===== src/rtl/clk_strobe_gen.sv =====
// PLL-lock reset sequencer plus per-channel phase-accumulator strobe generator.
// Optional lock-loss event counter is enabled by defining CLK_STROBE_GEN_LOSS_COUNT_EN.
module clk_strobe_gen #(
  parameter int  NUM_CH     = 2,
  parameter int  ACC_W      = 16,
  parameter int  LOCK_DELAY = 1024,
  parameter int  INC_INIT   = 4096,
  localparam int CH_W       = (NUM_CH > 1) ? $clog2(NUM_CH) : 1
) (
  input  logic              clk,
  input  logic              reset_n,
  input  logic              pll_lock,
  input  logic              cfg_we,
  input  logic [CH_W-1:0]   cfg_ch,
  input  logic [ACC_W-1:0]  cfg_inc,
  output logic [NUM_CH-1:0] strobe,
  output logic              rst_out_n,
  output logic              locked
`ifdef CLK_STROBE_GEN_LOSS_COUNT_EN
  ,
  output logic [7:0]        lost_cnt
`endif
);
  localparam int CNT_W = $clog2(LOCK_DELAY);

  typedef enum logic [1:0] {S_WAIT_LOCK, S_STABLE, S_RUN} state_t;

  logic [1:0]                   r_sync;
  logic                         w_lock_s;
  state_t                       r_state, w_state_nxt;
  logic [CNT_W-1:0]             r_cnt, w_cnt_nxt;
  logic                         r_locked, r_rst_n;
  logic [NUM_CH-1:0][ACC_W-1:0] r_acc, r_inc;
  logic [NUM_CH-1:0][ACC_W:0]   w_sum;
  logic [NUM_CH-1:0]            r_strobe;
  logic                         w_acc_en, w_ch_ok;

  always_ff @(posedge clk or negedge reset_n) begin
    if (!reset_n) r_sync <= 2'b00;
    else          r_sync <= {r_sync[0], pll_lock};
  end
  assign w_lock_s = r_sync[1];

  always_ff @(posedge clk or negedge reset_n) begin
    if (!reset_n) begin
      r_state <= S_WAIT_LOCK;
      r_cnt   <= '0;
    end else begin
      r_state <= w_state_nxt;
      r_cnt   <= w_cnt_nxt;
    end
  end

  // RUN is entered on the edge where the count would reach LOCK_DELAY-1,
  // giving exactly LOCK_DELAY edges of lock_s high before release.
  always_comb begin
    w_state_nxt = r_state;
    w_cnt_nxt   = '0;
    case (r_state)
      S_WAIT_LOCK: if (w_lock_s) w_state_nxt = S_STABLE;
      S_STABLE: begin
        if (!w_lock_s)                             w_state_nxt = S_WAIT_LOCK;
        else if (r_cnt == CNT_W'(LOCK_DELAY - 2))  w_state_nxt = S_RUN;
        else                                       w_cnt_nxt   = r_cnt + CNT_W'(1);
      end
      S_RUN:       if (!w_lock_s) w_state_nxt = S_WAIT_LOCK;
      default:     w_state_nxt = S_WAIT_LOCK;
    endcase
  end

  always_ff @(posedge clk or negedge reset_n) begin
    if (!reset_n) begin
      r_locked <= 1'b0;
      r_rst_n  <= 1'b0;
    end else begin
      r_locked <= (w_state_nxt == S_RUN);
      r_rst_n  <= (w_state_nxt == S_RUN);
    end
  end

  // Accumulate only while staying in RUN so a lock loss clears strobes in the same edge.
  assign w_acc_en = (r_state == S_RUN) && w_lock_s;

  always_comb begin
    for (int g = 0; g < NUM_CH; g++)
      w_sum[g] = {1'b0, r_acc[g]} + {1'b0, r_inc[g]};
  end

  always_ff @(posedge clk or negedge reset_n) begin
    if (!reset_n) begin
      r_acc    <= '0;
      r_strobe <= '0;
    end else if (w_acc_en) begin
      for (int g = 0; g < NUM_CH; g++) begin
        r_acc[g]    <= w_sum[g][ACC_W-1:0];
        r_strobe[g] <= w_sum[g][ACC_W];
      end
    end else begin
      r_acc    <= '0;
      r_strobe <= '0;
    end
  end

  assign w_ch_ok = (int'(cfg_ch) < NUM_CH);

  always_ff @(posedge clk or negedge reset_n) begin
    if (!reset_n)                r_inc         <= {NUM_CH{ACC_W'(INC_INIT)}};
    else if (cfg_we && w_ch_ok)  r_inc[cfg_ch] <= cfg_inc;
  end

`ifdef CLK_STROBE_GEN_LOSS_COUNT_EN
  logic [7:0] r_lost;

  always_ff @(posedge clk or negedge reset_n) begin
    if (!reset_n)
      r_lost <= 8'd0;
    else if ((r_state == S_RUN) && (w_state_nxt == S_WAIT_LOCK) && (r_lost != 8'hFF))
      r_lost <= r_lost + 8'd1;
  end
  assign lost_cnt = r_lost;
`endif

  assign strobe    = r_strobe;
  assign locked    = r_locked;
  assign rst_out_n = r_rst_n;

endmodule


===== config.mk =====
export PLATFORM = asap7
export DESIGN_NAME = clk_strobe_gen
export DESIGN_NICKNAME = d
export VERILOG_FILES = /design/src/rtl/clk_strobe_gen.sv
export SDC_FILE = /design/constraint.sdc
export NUM_CORES = 1
export LEC_CHECK = 0
export ABC_CLOCK_PERIOD_IN_PS = 330
export BUFFER_PORTS_ARGS = -buffer_cell BUFx2_ASAP7_75t_R
export CAP_MARGIN = 25
export CORE_UTILIZATION = 55
export CORNER = TC
export CTS_CLUSTER_SIZE = 12
export DETAILED_ROUTE_END_ITERATION = 7
export PLACE_DENSITY_LB_ADDON = 0.1
export REMOVE_ABC_BUFFERS = 1
export SYNTH_ARGS = -nofsm -noshare
export SYNTH_HDL_FRONTEND = slang
export SYNTH_SLANG_ARGS = --single-unit

===== constraint.sdc =====
# times in ps, capacitances in fF
create_clock -name clk -period 330 [get_ports clk]
set_input_delay 16.5 -clock clk [delete_from_list [all_inputs] [get_ports clk]]
set_output_delay 16.5 -clock clk [all_outputs]
set_load 3 [all_outputs]

==> After elaboration in Yosys (flattened, before gate mapping) <==
Cells that the tools add are included.
{ "totals": {"regBits": 81, "word_cells": 34} }
{ "classes": {"addsub": 3, "order_cmp": 2, "n_eq_ne": 4, "n_mux": 13, "reduce_logical": 3} }
{ "ops": {"columns": ["cell", "n"], "rows": [
  ["16-bit by 16-bit adder with 17-bit output", 2],
  ["32-bit bitwise mux", 1],
  ["32-bit two-way mux", 1],
  ["10-bit two-way mux", 3],
  ["16-bit demux with 1-bit select", 1],
  ["16-bit two-way mux", 1],
  ["10-bit by 1-bit adder with 10-bit output (second input constant)", 1],
  ["10-bit equality test (second input constant)", 1],
  ["2-bit two-way mux", 5],
  ["2-bit case mux with 3 select lines", 1],
  ["2-bit equality test (second input constant)", 2],
  ["2-bit by 1-bit equality test with 1-bit output (second input constant)", 1],
  ["1-bit logical AND", 2],
  ["2-bit logical NOT", 1],
  ["1-bit by 2-bit < comparator with 1-bit output (second input constant)", 1],
  ["1-bit greater-or-equal comparator (second input constant)", 1]
]} }

==> Logic depth before layout (Yosys ltp) <==
Gate-level depths: netlist of run 1.
{ "depth": {"word_depth": 5, "depth_mapped": 8, "depth_no_buf": 8} }

==> Worst setup path before layout of run 1 <==
Ideal clock, no wire load.
{ "synth_timing": {"path_kind": "register -> register", "from": "register r_inc[16] (netlist name)", "to": "register r_acc[30] (netlist name)", "arrival_ps": 302.1, "path_slack_ps": 9.1, "path_stages_with_launch": 9, "synth_period_minus_slack_ps": 320.9, "cell_sequence": "DFFASRHQNx1 -> NOR2x1 -> FAx1 -> MAJx2 -> MAJx2 -> OA211x2 -> OA31x2 -> XOR2x2 -> AND2x2"} }
{ "synth_via": {"elab_chain_len": 2} }
{ "synth_lines": {"columns": ["element", "line", "rtl"], "rows": [
  ["start, declared", "33", "logic [NUM_CH-1:0][ACC_W-1:0] r_acc, r_inc;"],
  ["start signal, assigned", "107", "if (!reset_n) r_inc <= {NUM_CH{ACC_W'(INC_INIT)}};"],
  ["start signal, assigned by index", "108", "else if (cfg_we && w_ch_ok) r_inc[cfg_ch] <= cfg_inc;"],
  ["16-bit by 16-bit adder with 17-bit output", "86", "w_sum[g] = {1'b0, r_acc[g]} + {1'b0, r_inc[g]};"],
  ["32-bit two-way mux", "93", "end else if (w_acc_en) begin"],
  ["end signal, assigned by index", "95", "r_acc[g] <= w_sum[g][ACC_W-1:0];"],
  ["end, declared", "33", null]
]} }
Every way passes these cells.
A chain may end at the register's enable or synchronous reset.

==> Worst setup path in the final report of run 1 <==
{ "layout_timing": {"from": "register r_inc[17] (netlist name)", "to": "register r_acc[30] (netlist name)"} }
The elaborated chain is that of the path after synthesis.

==> reports/qor.txt, run 1 <==
die width -> 13.60 µm
Vias -> 4868
worst slew pin tran -> 110.2 ps
area grow syn2layout -> 17.60%
total of max-cap violations -> 0
Avg WL per Cell -> 1.770 µm
P per Cell Area -> 6092 mW/mm²
final hold violations -> 0
GRT Total Usage -> 9.179%
Slew headroom -> 65.57%
Peak VDD IR -> 2.179 mV
outcome -> complete, no violations
Tcrit/Tclk final -> 97.76%
leak pwr -> 0.06319 µW
post-route ant nets -> 0
hold path depth -> 4
FP Rows -> 42
H-tree depth reported by CTS -> 3
share of cells above drive strength 1 -> 41.41%
worst r2r src -> r_inc[17]
Post-Layout Cell Count -> 736
Max clock buf depth -> 2
fin crit period -> 322.6 ps
first-pass GRT wire length -> 2138 µm
via/cell ratio -> 6.614
Die Span Y -> 13.60 µm
CTS Buf Count -> 9
Max Freq -> 3100 MHz
Syn Area/Cell -> 0.1529 µm²
Mapped Cells -> 484
synth unique cells -> 38
Crit path required time -> 378 ps
worst path arrival time -> 370 ps
cell area after layout -> 87.01 µm²
Final HPWL DP -> 955.4 µm
Comb pwr share -> 26.1%
initial core utilization -> 56.46%
number of buffers added on ports -> 24
Setup TNS Final -> 0 ps
Setup violations, final -> 0
Pre-Repair DR Iteration Count -> 4
most frequent cells in the layout -> DFFASRHQNx1, TIEHIx1, BUFx2
CP Launch Type -> flip-flop
Clock Latency Late Sink -> 65 ps
critical setup path kind -> flip-flop to flip-flop
Int Power -> 332.4 µW
Sequential Power Share -> 43.5%
CTS tree -> built
critical hold path startpoint -> cfg_inc[1]
placed standard-cell area -> 81.94 µm²
WL final -> 1303 µm
vias in the first global route -> 4566
RSZ-0062 raised after global routing -> false
Die ar. -> 184.9 µm²
Final GP Congestion -> 0.5469
placed cells -> 672
clock transition at the registers of the reported paths -> 24 ps
# diodes -> 0
Final Max Slew Viols -> 0
GRT overflow -> 0
R2R Path End -> r_acc[30]
flop-to-flop setup slack -> 7 ps
core area -> 131.0 µm²
CTS Sinks -> 80
hold crit path type -> input port to flip-flop
switching share of power -> 37.27%
flops & latches, synth -> 80
Clock Power Share -> 30.4%
Worst Hold Margin -> 3.790 ps
skew final -> 4.698 ps
worst setup path startpoint -> r_inc[17]
Worst Hold End -> r_inc[17]
Warnings, synthesis -> 1
crit end category -> flip-flop
Detailed Route Iter0 Violations -> 72
Worst Reg2Reg Path Length in Cells -> 8
fill count -> 665
P_sw -> 197.6 µW
pin count of the biggest net entering global routing -> 55
CP max FO -> 3
DRC violations left -> 0
clock root cell -> BUFx4
cell area after synthesis -> 73.99 µm²
fin nets -> 671
post-synthesis sequential area ratio -> 40.99%
num ports -> 25
Yosys cell counts:
| library cell | instances | share of area [%] |
|---|---|---|
| AO222x2 | 1 | 0.24 |
| OAI21x1 | 11 | 1.7 |
| AO31x2 | 1 | 0.32 |
| AO22x1 | 2 | 0.35 |
| INVx1 | 19 | 1.1 |
| AO211x2 | 6 | 1.9 |
| OA22x2 | 6 | 1.2 |
| AOI21x1 | 11 | 1.7 |
| OA31x2 | 2 | 0.59 |
| OAI22x1 | 7 | 1.4 |
| AND2x4 | 3 | 0.59 |
| AOI211x1 | 3 | 0.71 |
| OR5x1 | 1 | 0.16 |
| NAND2x1 | 47 | 5.6 |
| OA21x2 | 19 | 2.6 |
| OR4x1 | 3 | 0.41 |
| OR2x2 | 21 | 2.5 |
| DFFASRHQNx1 | 80 | 41 |
| XNOR2x2 | 17 | 3.7 |
| BUFx2 | 10 | 0.99 |
| TIEHIx1 | 1 | 0.059 |
| AND3x1 | 6 | 0.71 |
| FAx1 | 2 | 0.55 |
| XOR2x2 | 28 | 6.1 |
| OR3x1 | 12 | 1.4 |
| AND4x1 | 9 | 1.2 |
| AO221x1 | 1 | 0.20 |
| XNOR2x1 | 1 | 0.24 |
| XOR2x1 | 5 | 1.2 |
| AND4x2 | 2 | 0.32 |
| OA211x2 | 5 | 0.79 |
| AND3x2 | 8 | 1.1 |
| BUFx3 | 4 | 0.47 |
| MAJx2 | 17 | 3.0 |
| AO21x1 | 36 | 4.3 |
| AOI22x1 | 7 | 1.4 |
| AND2x2 | 30 | 3.5 |
| NOR2x1 | 40 | 4.7 |
sequential cells by signal, indices dropped and copies added (netlist names):
signal,count
r_sync,2
r_state,1
r_inc,32
rst_out_n,1
strobe,2
r_acc,32
r_cnt,10
worst max-delay path by stage:
stage | end | slack (ps)
global placement | r_acc[30] | 11
floorplan | r_acc[30] | 8
detailed placement | r_acc[30] | 3
CTS | r_acc[30] | 2
finish | r_acc[30] | 7
global route | strobe[1] | 0.1
through the flow:
| step | utilization (%) | setup WS, ps | power, µW |
|---|---|---|---|
| 6_report | 66.40 | 7.402 | 530.1 |
| 5_1_grt | 66.40 | 0.1180 | 549.5 |
| 4_1_cts | 65.99 | 1.699 | 531.7 |
| 3_5_place_dp | 62.53 | 3.214 | 365.3 |
| 3_3_place_gp | 62.53 | 10.77 | 364.2 |
| 2_1_floorplan | - | 7.806 | 337.3 |
cell type report:
cell class	count	area [µm²]	share of cell area [%]
clock buffer	10	0.9914	1.139
clock inverter	5	0.4082	0.4692
inverter	19	0.8456	0.9719
multi-input combinational	370	41.71	47.94
sequential	80	30.33	34.85
tap	84	2.449	2.815
tie	80	3.499	4.021
timing repair buffer	88	6.780	7.792
timing repair:
item	in CTS	in global routing
endpoints found under the hold margin	59	0
setup buffers	0	6
endpoints found under the setup margin	2	6
pin swaps	1	4
resized for setup	0	1
hold buffers	43	0
cell families after synthesis:
family                   count (synthesis)  synth area share [%]
XOR/XNOR                                51                 11.17
flip-flops                              80                 40.99
buffers and inverters                   33                 2.581
AND/OR/NAND/NOR                        182                 22.27
AO/OA/AOI/OAI                          118                 19.37
other                                    1               0.05911
adder cells (fa/ha/maj)                 19                 3.567
routing by layer:
metal / vias up / routed length, µm / track usage, % / part of all wire [%]
M7: - / 0 / 0 / 0
M6: 0 / 0 / 0 / 0
M5: 0 / 20 / 2.549 / 1.5
M4: 15 / 95 / 1.956 / 7.3
M3: 184 / 662 / 18.63 / 51
M2: 2778 / 525 / 21.76 / 40
M1: 1891 / - / - / -
power by group through the flow:
stage	combinational (µW)	sequential [µW]	clock, µW
after floorplan	102	235	0
after global placement	128	236	0
after detailed placement	129	236	0
after CTS	138	231	163
after global routing	146	232	172
final	138	230	161
critical path, cell delays in order (launching register included):
cell,delay [ps]
DFFASRHQNx1,74
INVx2,19
FAx1,29
MAJx2,39
MAJx2,32
OA211x2,36
OA31x2,26
XOR2x2,32
AND2x2,19
No activity file was read; power rests on OpenSTA's default activity.
==> inputs of run 2 (changes only) <==
- ABC_CLOCK_PERIOD_IN_PS: 330 -> 350
- clock period: 330 -> 350 ps (I/O delays scaled with it)
==> run 2 against run 1 <==
  * Non-clock buffer count fell by 13
  * Clock-buffer cell count up 4
  * Final cell count decreased by 1.6%
  * Clock power grew 6%
  * Fmax down 3.9%
  * Sequential share of layout area increased by 0.36 points
  * Critical endpoint unchanged
  * Largest cell class unchanged
==> reports/qor.txt, run 2 (same netlist as run 1, synthesis figures left out) <==
outcome -> complete, no violations
via/cell ratio -> 6.729 (+1.7%)
critical setup path kind -> flip-flop to flip-flop
fill count -> 684 (+2.9%)
crit path max-delay cell type -> DFFASRHQNx1
initial core utilization -> 56.46% (unchanged)
Clock Power Share -> 32.9% (+2.5 points)
Max Freq -> 2978 MHz (-3.9%)
flop-to-flop setup slack -> 14 ps (+7 ps)
fin crit period -> 335.8 ps (+13.19 ps)
share of cells above drive strength 1 -> 40.16% (-1.3 points)
RSZ-0062 raised after global routing -> false
GRT Total Usage -> 9.256% (+0.077 points)
Die Span Y -> 13.60 µm (unchanged)
cell family with most CP delay -> adder cells
most used cell, CP -> MAJx2
Tcrit/Tclk final -> 95.94% (-1.8 points)
leak pwr -> 0.06120 µW (-3.1%)
Clock Latency Late Sink -> 64 ps (about the same)
Crit path required time -> 396 ps (+19 ps)
# diodes -> 0 (unchanged)
skew final -> 4.024 ps (-0.6739 ps)
core area -> 131.0 µm² (unchanged)
cell area after layout -> 86.12 µm² (-1.0%)
Slew headroom -> 62.90% (-2.7 points)
DRC violations left -> 0 (unchanged)
Top Registers -> r_acc x32, r_inc x32, r_cnt x10
Final Max Slew Viols -> 0 (unchanged)
Die ar. -> 184.9 µm² (unchanged)
FP Rows -> 42 (unchanged)
final hold violations -> 0 (unchanged)
vias in the first global route -> 4552 (-0.31%)
CTS Buf Count -> 9 (unchanged)
fin nets -> 658 (-1.9%)
clock transition at the registers of the reported paths -> 24 ps (about the same)
num ports -> 25 (unchanged)
crit-path cells -> INVx1, FAx1, MAJx2, MAJx2, OA211x2, OA31x2, XOR2x2, AND2x2
CP Launch Type -> flip-flop
pin count of the biggest net entering global routing -> 53 (-3.6%)
CTS Sinks -> 80 (unchanged)
P_sw -> 181.0 µW (-8.4%)
Vias -> 4872 (+0.082%)
critical hold path startpoint -> cfg_inc[2]
crit end category -> flip-flop
post-cts gate resize count -> 0 (unchanged)
placed standard-cell area -> 81.33 µm² (-0.75%)
WL final -> 1306 µm (+0.23%)
total of max-cap violations -> 0 (unchanged)
area grow syn2layout -> 16.39%
Final GP Congestion -> 0.5504 (+0.64%)
P per Cell Area -> 5983 mW/mm² (-1.8%)
setup repair bufs after CTS -> 0 (unchanged)
Worst Hold End -> r_inc[18]
die width -> 13.60 µm (unchanged)
most frequent cells in the layout -> DFFASRHQNx1, TIEHIx1, BUFx2
first-pass GRT wire length -> 2174 µm (+1.7%)
Int Power -> 334.2 µW (+0.53%)
Detailed Route Iter0 Violations -> 117 (+63%)
Setup TNS Final -> 0 ps (unchanged)
H-tree depth reported by CTS -> 3 (unchanged)
Pre-Repair DR Iteration Count -> 4 (unchanged)
Sequential Power Share -> 42.4% (-1.1 points)
worst r2r src -> r_inc[17]
CP max FO -> 3 (unchanged)
Worst Reg2Reg Path Length in Cells -> 8 (unchanged)
Critical Path Max Stage Delay -> 70 ps (-4 ps)
GRT overflow -> 0 (unchanged)
hold_buf cts -> 43 (unchanged)
CP bufs+invs -> 1 (unchanged)
number of buffers added on ports -> 24 (unchanged)
CTS tree -> built
hold crit path type -> input port to flip-flop
clock root cell -> BUFx4
Avg WL per Cell -> 1.804 µm (+1.9%)
Setup violations, final -> 0 (unchanged)
Max clock buf depth -> 2 (unchanged)
post-route ant nets -> 0 (unchanged)
Final HPWL DP -> 947.5 µm (-0.83%)
worst path arrival time -> 382 ps (+12 ps)
worst slew pin tran -> 118.7 ps (+8.554 ps)
Peak VDD IR -> 2.874 mV (+32%)
Comb pwr share -> 24.6% (-1.5 points)
R2R Path End -> r_acc[30]
switching share of power -> 35.13% (-2.1 points)
hold path depth -> 4 (unchanged)
[run 2: cell types whose count changed in the layout (fill, tap and decap cells not counted), sizes merged]
| cell | delta |
|---|---|
| INV | -3 |
| BUF | -9 |
[run 2: worst register-to-register path, stage by stage (launching register included)]
cell,delay (ps)
DFFASRHQNx1,70
INVx1,26
FAx1,34
MAJx2,39
MAJx2,32
OA211x2,39
OA31x2,27
XOR2x2,32
AND2x2,19
[run 2: worst max path at each step]
| stage | from | endpoint | slack [ps] | depth (start not counted) |
|---|---|---|---|---|
| final | r_inc[17] | r_acc[30] | 14 | 8 |
| after global routing | r_acc[0] | strobe[0] | 2 | 8 |
| after CTS | r_inc[17] | r_acc[30] | 14 | 8 |
| after detailed placement | r_inc[17] | r_acc[30] | 21 | 8 |
| after global placement | r_inc[17] | r_acc[30] | 26 | 8 |
| after floorplan | r_inc[16] | r_acc[30] | 28 | 8 |
[run 2: power by group through the flow]
| stage | Clock, µW | Combinational, µW | Sequential, µW |
|---|---|---|---|
| floorplan | 0 | 96.5 | 222 |
| detailed placement | 0 | 117 | 224 |
| global route | 181 | 133 | 220 |
| finish | 170 | 127 | 219 |
| global placement | 0 | 117 | 224 |
| CTS | 172 | 126 | 219 |
[run 2: through the flow]
| stage | hold WS [ps] | total power (µW) | setup WS [ps] | util (%) | std cells |
|---|---|---|---|---|---|
| 2_1_floorplan | -9.168 | 318.0 | 27.81 | - | 549 |
| 3_3_place_gp | 23.11 | 341.0 | 26.01 | 62.06 | 665 |
| 3_5_place_dp | 23.05 | 341.8 | 20.65 | 62.06 | 665 |
| 4_1_cts | 4.508 | 517.5 | 14.37 | 65.72 | 724 |
| 5_1_grt | 3.991 | 534.4 | 2.117 | 65.72 | 724 |
| 6_report | 7.200 | 515.3 | 14.21 | 65.72 | 724 |
[run 2: cell type report]
| cell class | instances | area (µm²) | area share (%) |
|---|---|---|---|
| clock inverter | 2 | 0.1458 | 0.1693 |
| tap | 84 | 2.449 | 2.844 |
| clock buffer | 14 | 1.516 | 1.761 |
| inverter | 19 | 0.8311 | 0.9650 |
| timing repair buffer | 75 | 5.642 | 6.552 |
| sequential | 80 | 30.33 | 35.21 |
| multi-input combinational | 370 | 41.71 | 48.43 |
| tie | 80 | 3.499 | 4.063 |
[run 2: routing by layer]
layer | track usage [%] | wire [µm]
M7 | 0 | 0
M6 | 0 | 0
M5 | 2.205 | 17
M4 | 2.000 | 111
M3 | 18.99 | 661
M2 | 22.02 | 516
==> inputs of run 3 (changes only) <==
- CELL_PAD_IN_SITES_DETAIL_PLACEMENT: default -> 1
- CELL_PAD_IN_SITES_GLOBAL_PLACEMENT: default -> 1
- CORE_UTILIZATION: 55 -> 51
- RECOVER_POWER: default -> 50
==> run 3 against run 2 <==
  * Clock power grew 8%
  * First-iteration DRC count shrank 3.4%
  * Combinational power hardly changed
  * Largest cell class unchanged
==> reports/qor.txt, run 3 (same netlist as run 1, synthesis figures left out) <==
RSZ-0062 raised after global routing -> false
clock root cell -> BUFx4
final hold violations -> 0 (unchanged)
die width -> 14.05 µm (+3.3%)
flop-to-flop setup slack -> 15 ps (about the same)
R2R Path End -> strobe[0]
CTS Sinks -> 80 (unchanged)
Critical Path Max Stage Delay -> 74 ps (+3 ps)
fill count -> 1010 (+48%)
share of cells above drive strength 1 -> 40.25% (+0.093 points)
worst r2r src -> r_acc[0]
first-pass GRT wire length -> 2396 µm (+10%)
skew final -> 4.720 ps (+0.6953 ps)
fin crit period -> 334.8 ps (-1.017 ps)
CP Launch Type -> flip-flop
area of the multi-input gates -> 41.71 µm² (unchanged)
Die ar. -> 197.3 µm² (+6.7%)
Max clock buf depth -> 2 (unchanged)
cell family with most CP delay -> compound AO/OA/AOI/OAI gates
Vias -> 4941 (+1.4%)
GRT Total Usage -> 9.666% (+0.41 points)
Detailed Route Iter0 Violations -> 113 (-3.4%)
P per Cell Area -> 6155 mW/mm² (+2.9%)
initial core utilization -> 51.96% (-4.5 points)
vias in the first global route -> 4841 (+6.3%)
GRT overflow -> 0 (unchanged)
Setup TNS Final -> 0 ps (unchanged)
FP Rows -> 44 (+4.8%)
CTS Buf Count -> 9 (unchanged)
WL final -> 1484 µm (+14%)
core area -> 142.4 µm² (+8.7%)
# diodes -> 0 (unchanged)
Worst Reg2Reg Path Length in Cells -> 8 (unchanged)
worst path arrival time -> 381 ps (about the same)
area grow syn2layout -> 16.91%
Max Freq -> 2987 MHz (+0.30%)
crit end category -> flip-flop
fin nets -> 660 (+0.30%)
most used cell, CP -> OAI21x1
H-tree depth reported by CTS -> 3 (unchanged)
hold path depth -> 4 (unchanged)
Pre-Repair DR Iteration Count -> 4 (unchanged)
Final Max Slew Viols -> 0 (unchanged)
worst slew pin tran -> 188.6 ps (+69.88 ps)
Post-Route Utilization -> 60.74% (-5.0 points)
num ports -> 25 (unchanged)
M3 Wirelength -> 789 µm (+19%)
total of max-cap violations -> 0 (unchanged)
Top Registers -> r_acc x32, r_inc x32, r_cnt x10
setup repair bufs after CTS -> 0 (unchanged)
Peak VDD IR -> 1.799 mV (-37%)
crit-path cells -> NOR2x1, FAx1, MAJx2, OAI21x1, AOI211x1, OAI21x1, AO21x1, AND3x2
Setup violations, final -> 0 (unchanged)
M2 WL -> 576 µm (+12%)
Tcrit/Tclk final -> 95.65% (-0.29 points)
FF+latch area -> 30.33 µm² (unchanged)
Final HPWL DP -> 1059 µm (+12%)
CP max FO -> 4 (+1)
Top Metal Used -> M5
hold crit path type -> input port to flip-flop
leak pwr -> 0.06160 µW (+0.65%)
most frequent cells in the layout -> DFFASRHQNx1, TIEHIx1, BUFx2
Crit path required time -> 396 ps (about the same)
CTS tree -> built
number of buffers added on ports -> 24 (unchanged)
Slew headroom -> 41.06% (-22 points)
crit path max-delay cell type -> DFFASRHQNx1
CP bufs+invs -> 0 (-1)
routed length on M4 -> 95 µm (-14%)
Clock Latency Late Sink -> 64 ps (about the same)
Final GP Congestion -> 0.5538 (+0.62%)
pin count of the biggest net entering global routing -> 41 (-23%)
critical setup path kind -> flip-flop to flip-flop
post-route ant nets -> 0 (unchanged)
Worst Hold End -> r_inc[24]
via/cell ratio -> 6.778 (+0.72%)
Avg WL per Cell -> 2.036 µm (+13%)
outcome -> complete, no violations
clock transition at the registers of the reported paths -> 26 ps (+2 ps)
DRC violations left -> 0 (unchanged)
critical hold path startpoint -> cfg_inc[8]
Die Span Y -> 14.05 µm (+3.3%)
[run 3: repair_timing]
| action | in CTS | in global routing |
|---|---|---|
| gates resized for setup | 0 | 0 |
| setup endpoints to repair | 0 | 0 |
| hold buffers | 43 | 0 |
| hold endpoints to repair | 59 | 0 |
[run 3: final cells by class]
type,instances,share of cell area (%)
multi-input cells,370,48.22
flip-flops and latches,80,35.06
repair buffers,77,6.624
tie cells,80,4.045
well taps,88,2.966
clock buffers,14,2.023
inverters,19,0.9607
clock inverters,1,0.1011
[run 3: power by group]
group	switching [µW]	internal (µW)	leakage (µW)
registers	24.1	194	0.0124
logic	67.8	62.1	0.0469
clock network	90.9	93.2	0.00234
total	183	350	0.0616
[run 3: worst max-delay path by stage]
stage               cells past startpoint  startpoint  slack [ps]        end
CTS                                     8   r_inc[17]          15  r_acc[30]
finish                                  8    r_acc[0]          15  strobe[0]
global placement                        8   r_inc[17]          28  r_acc[30]
detailed placement                      8   r_inc[17]          20  r_acc[30]
floorplan                               8   r_inc[16]          28  r_acc[30]
global route                            8    r_acc[0]           3  strobe[0]
[run 3: stage by stage]
stage	cells	instance area [µm²]	setup WS (ps)	hold slack (ps)	total power, µW
3_5_place_dp	671	81.62	20.02	23.24	343.8
5_1_grt	729	86.50	2.743	3.730	551.3
4_1_cts	729	86.59	14.70	3.551	533.9
3_3_place_gp	671	81.62	27.66	23.07	342.5
2_1_floorplan	549	76.37	27.81	-9.168	318.0
6_report	729	86.50	15.23	7.918	532.4
[run 3: layer usage]
metal,track usage [%],vias to the layer above
M2,21.93,2862
M4,1.882,19
M6,0,0
M1,-,1868
M3,20.74,192
M5,2.323,0
M7,0,-
[run 3: tightest hold or removal path: cells and delay by family]
family | cells | cell delay (ps)
AO/OA/AOI/OAI | 1 | 21
buffers and inverters | 3 | 51
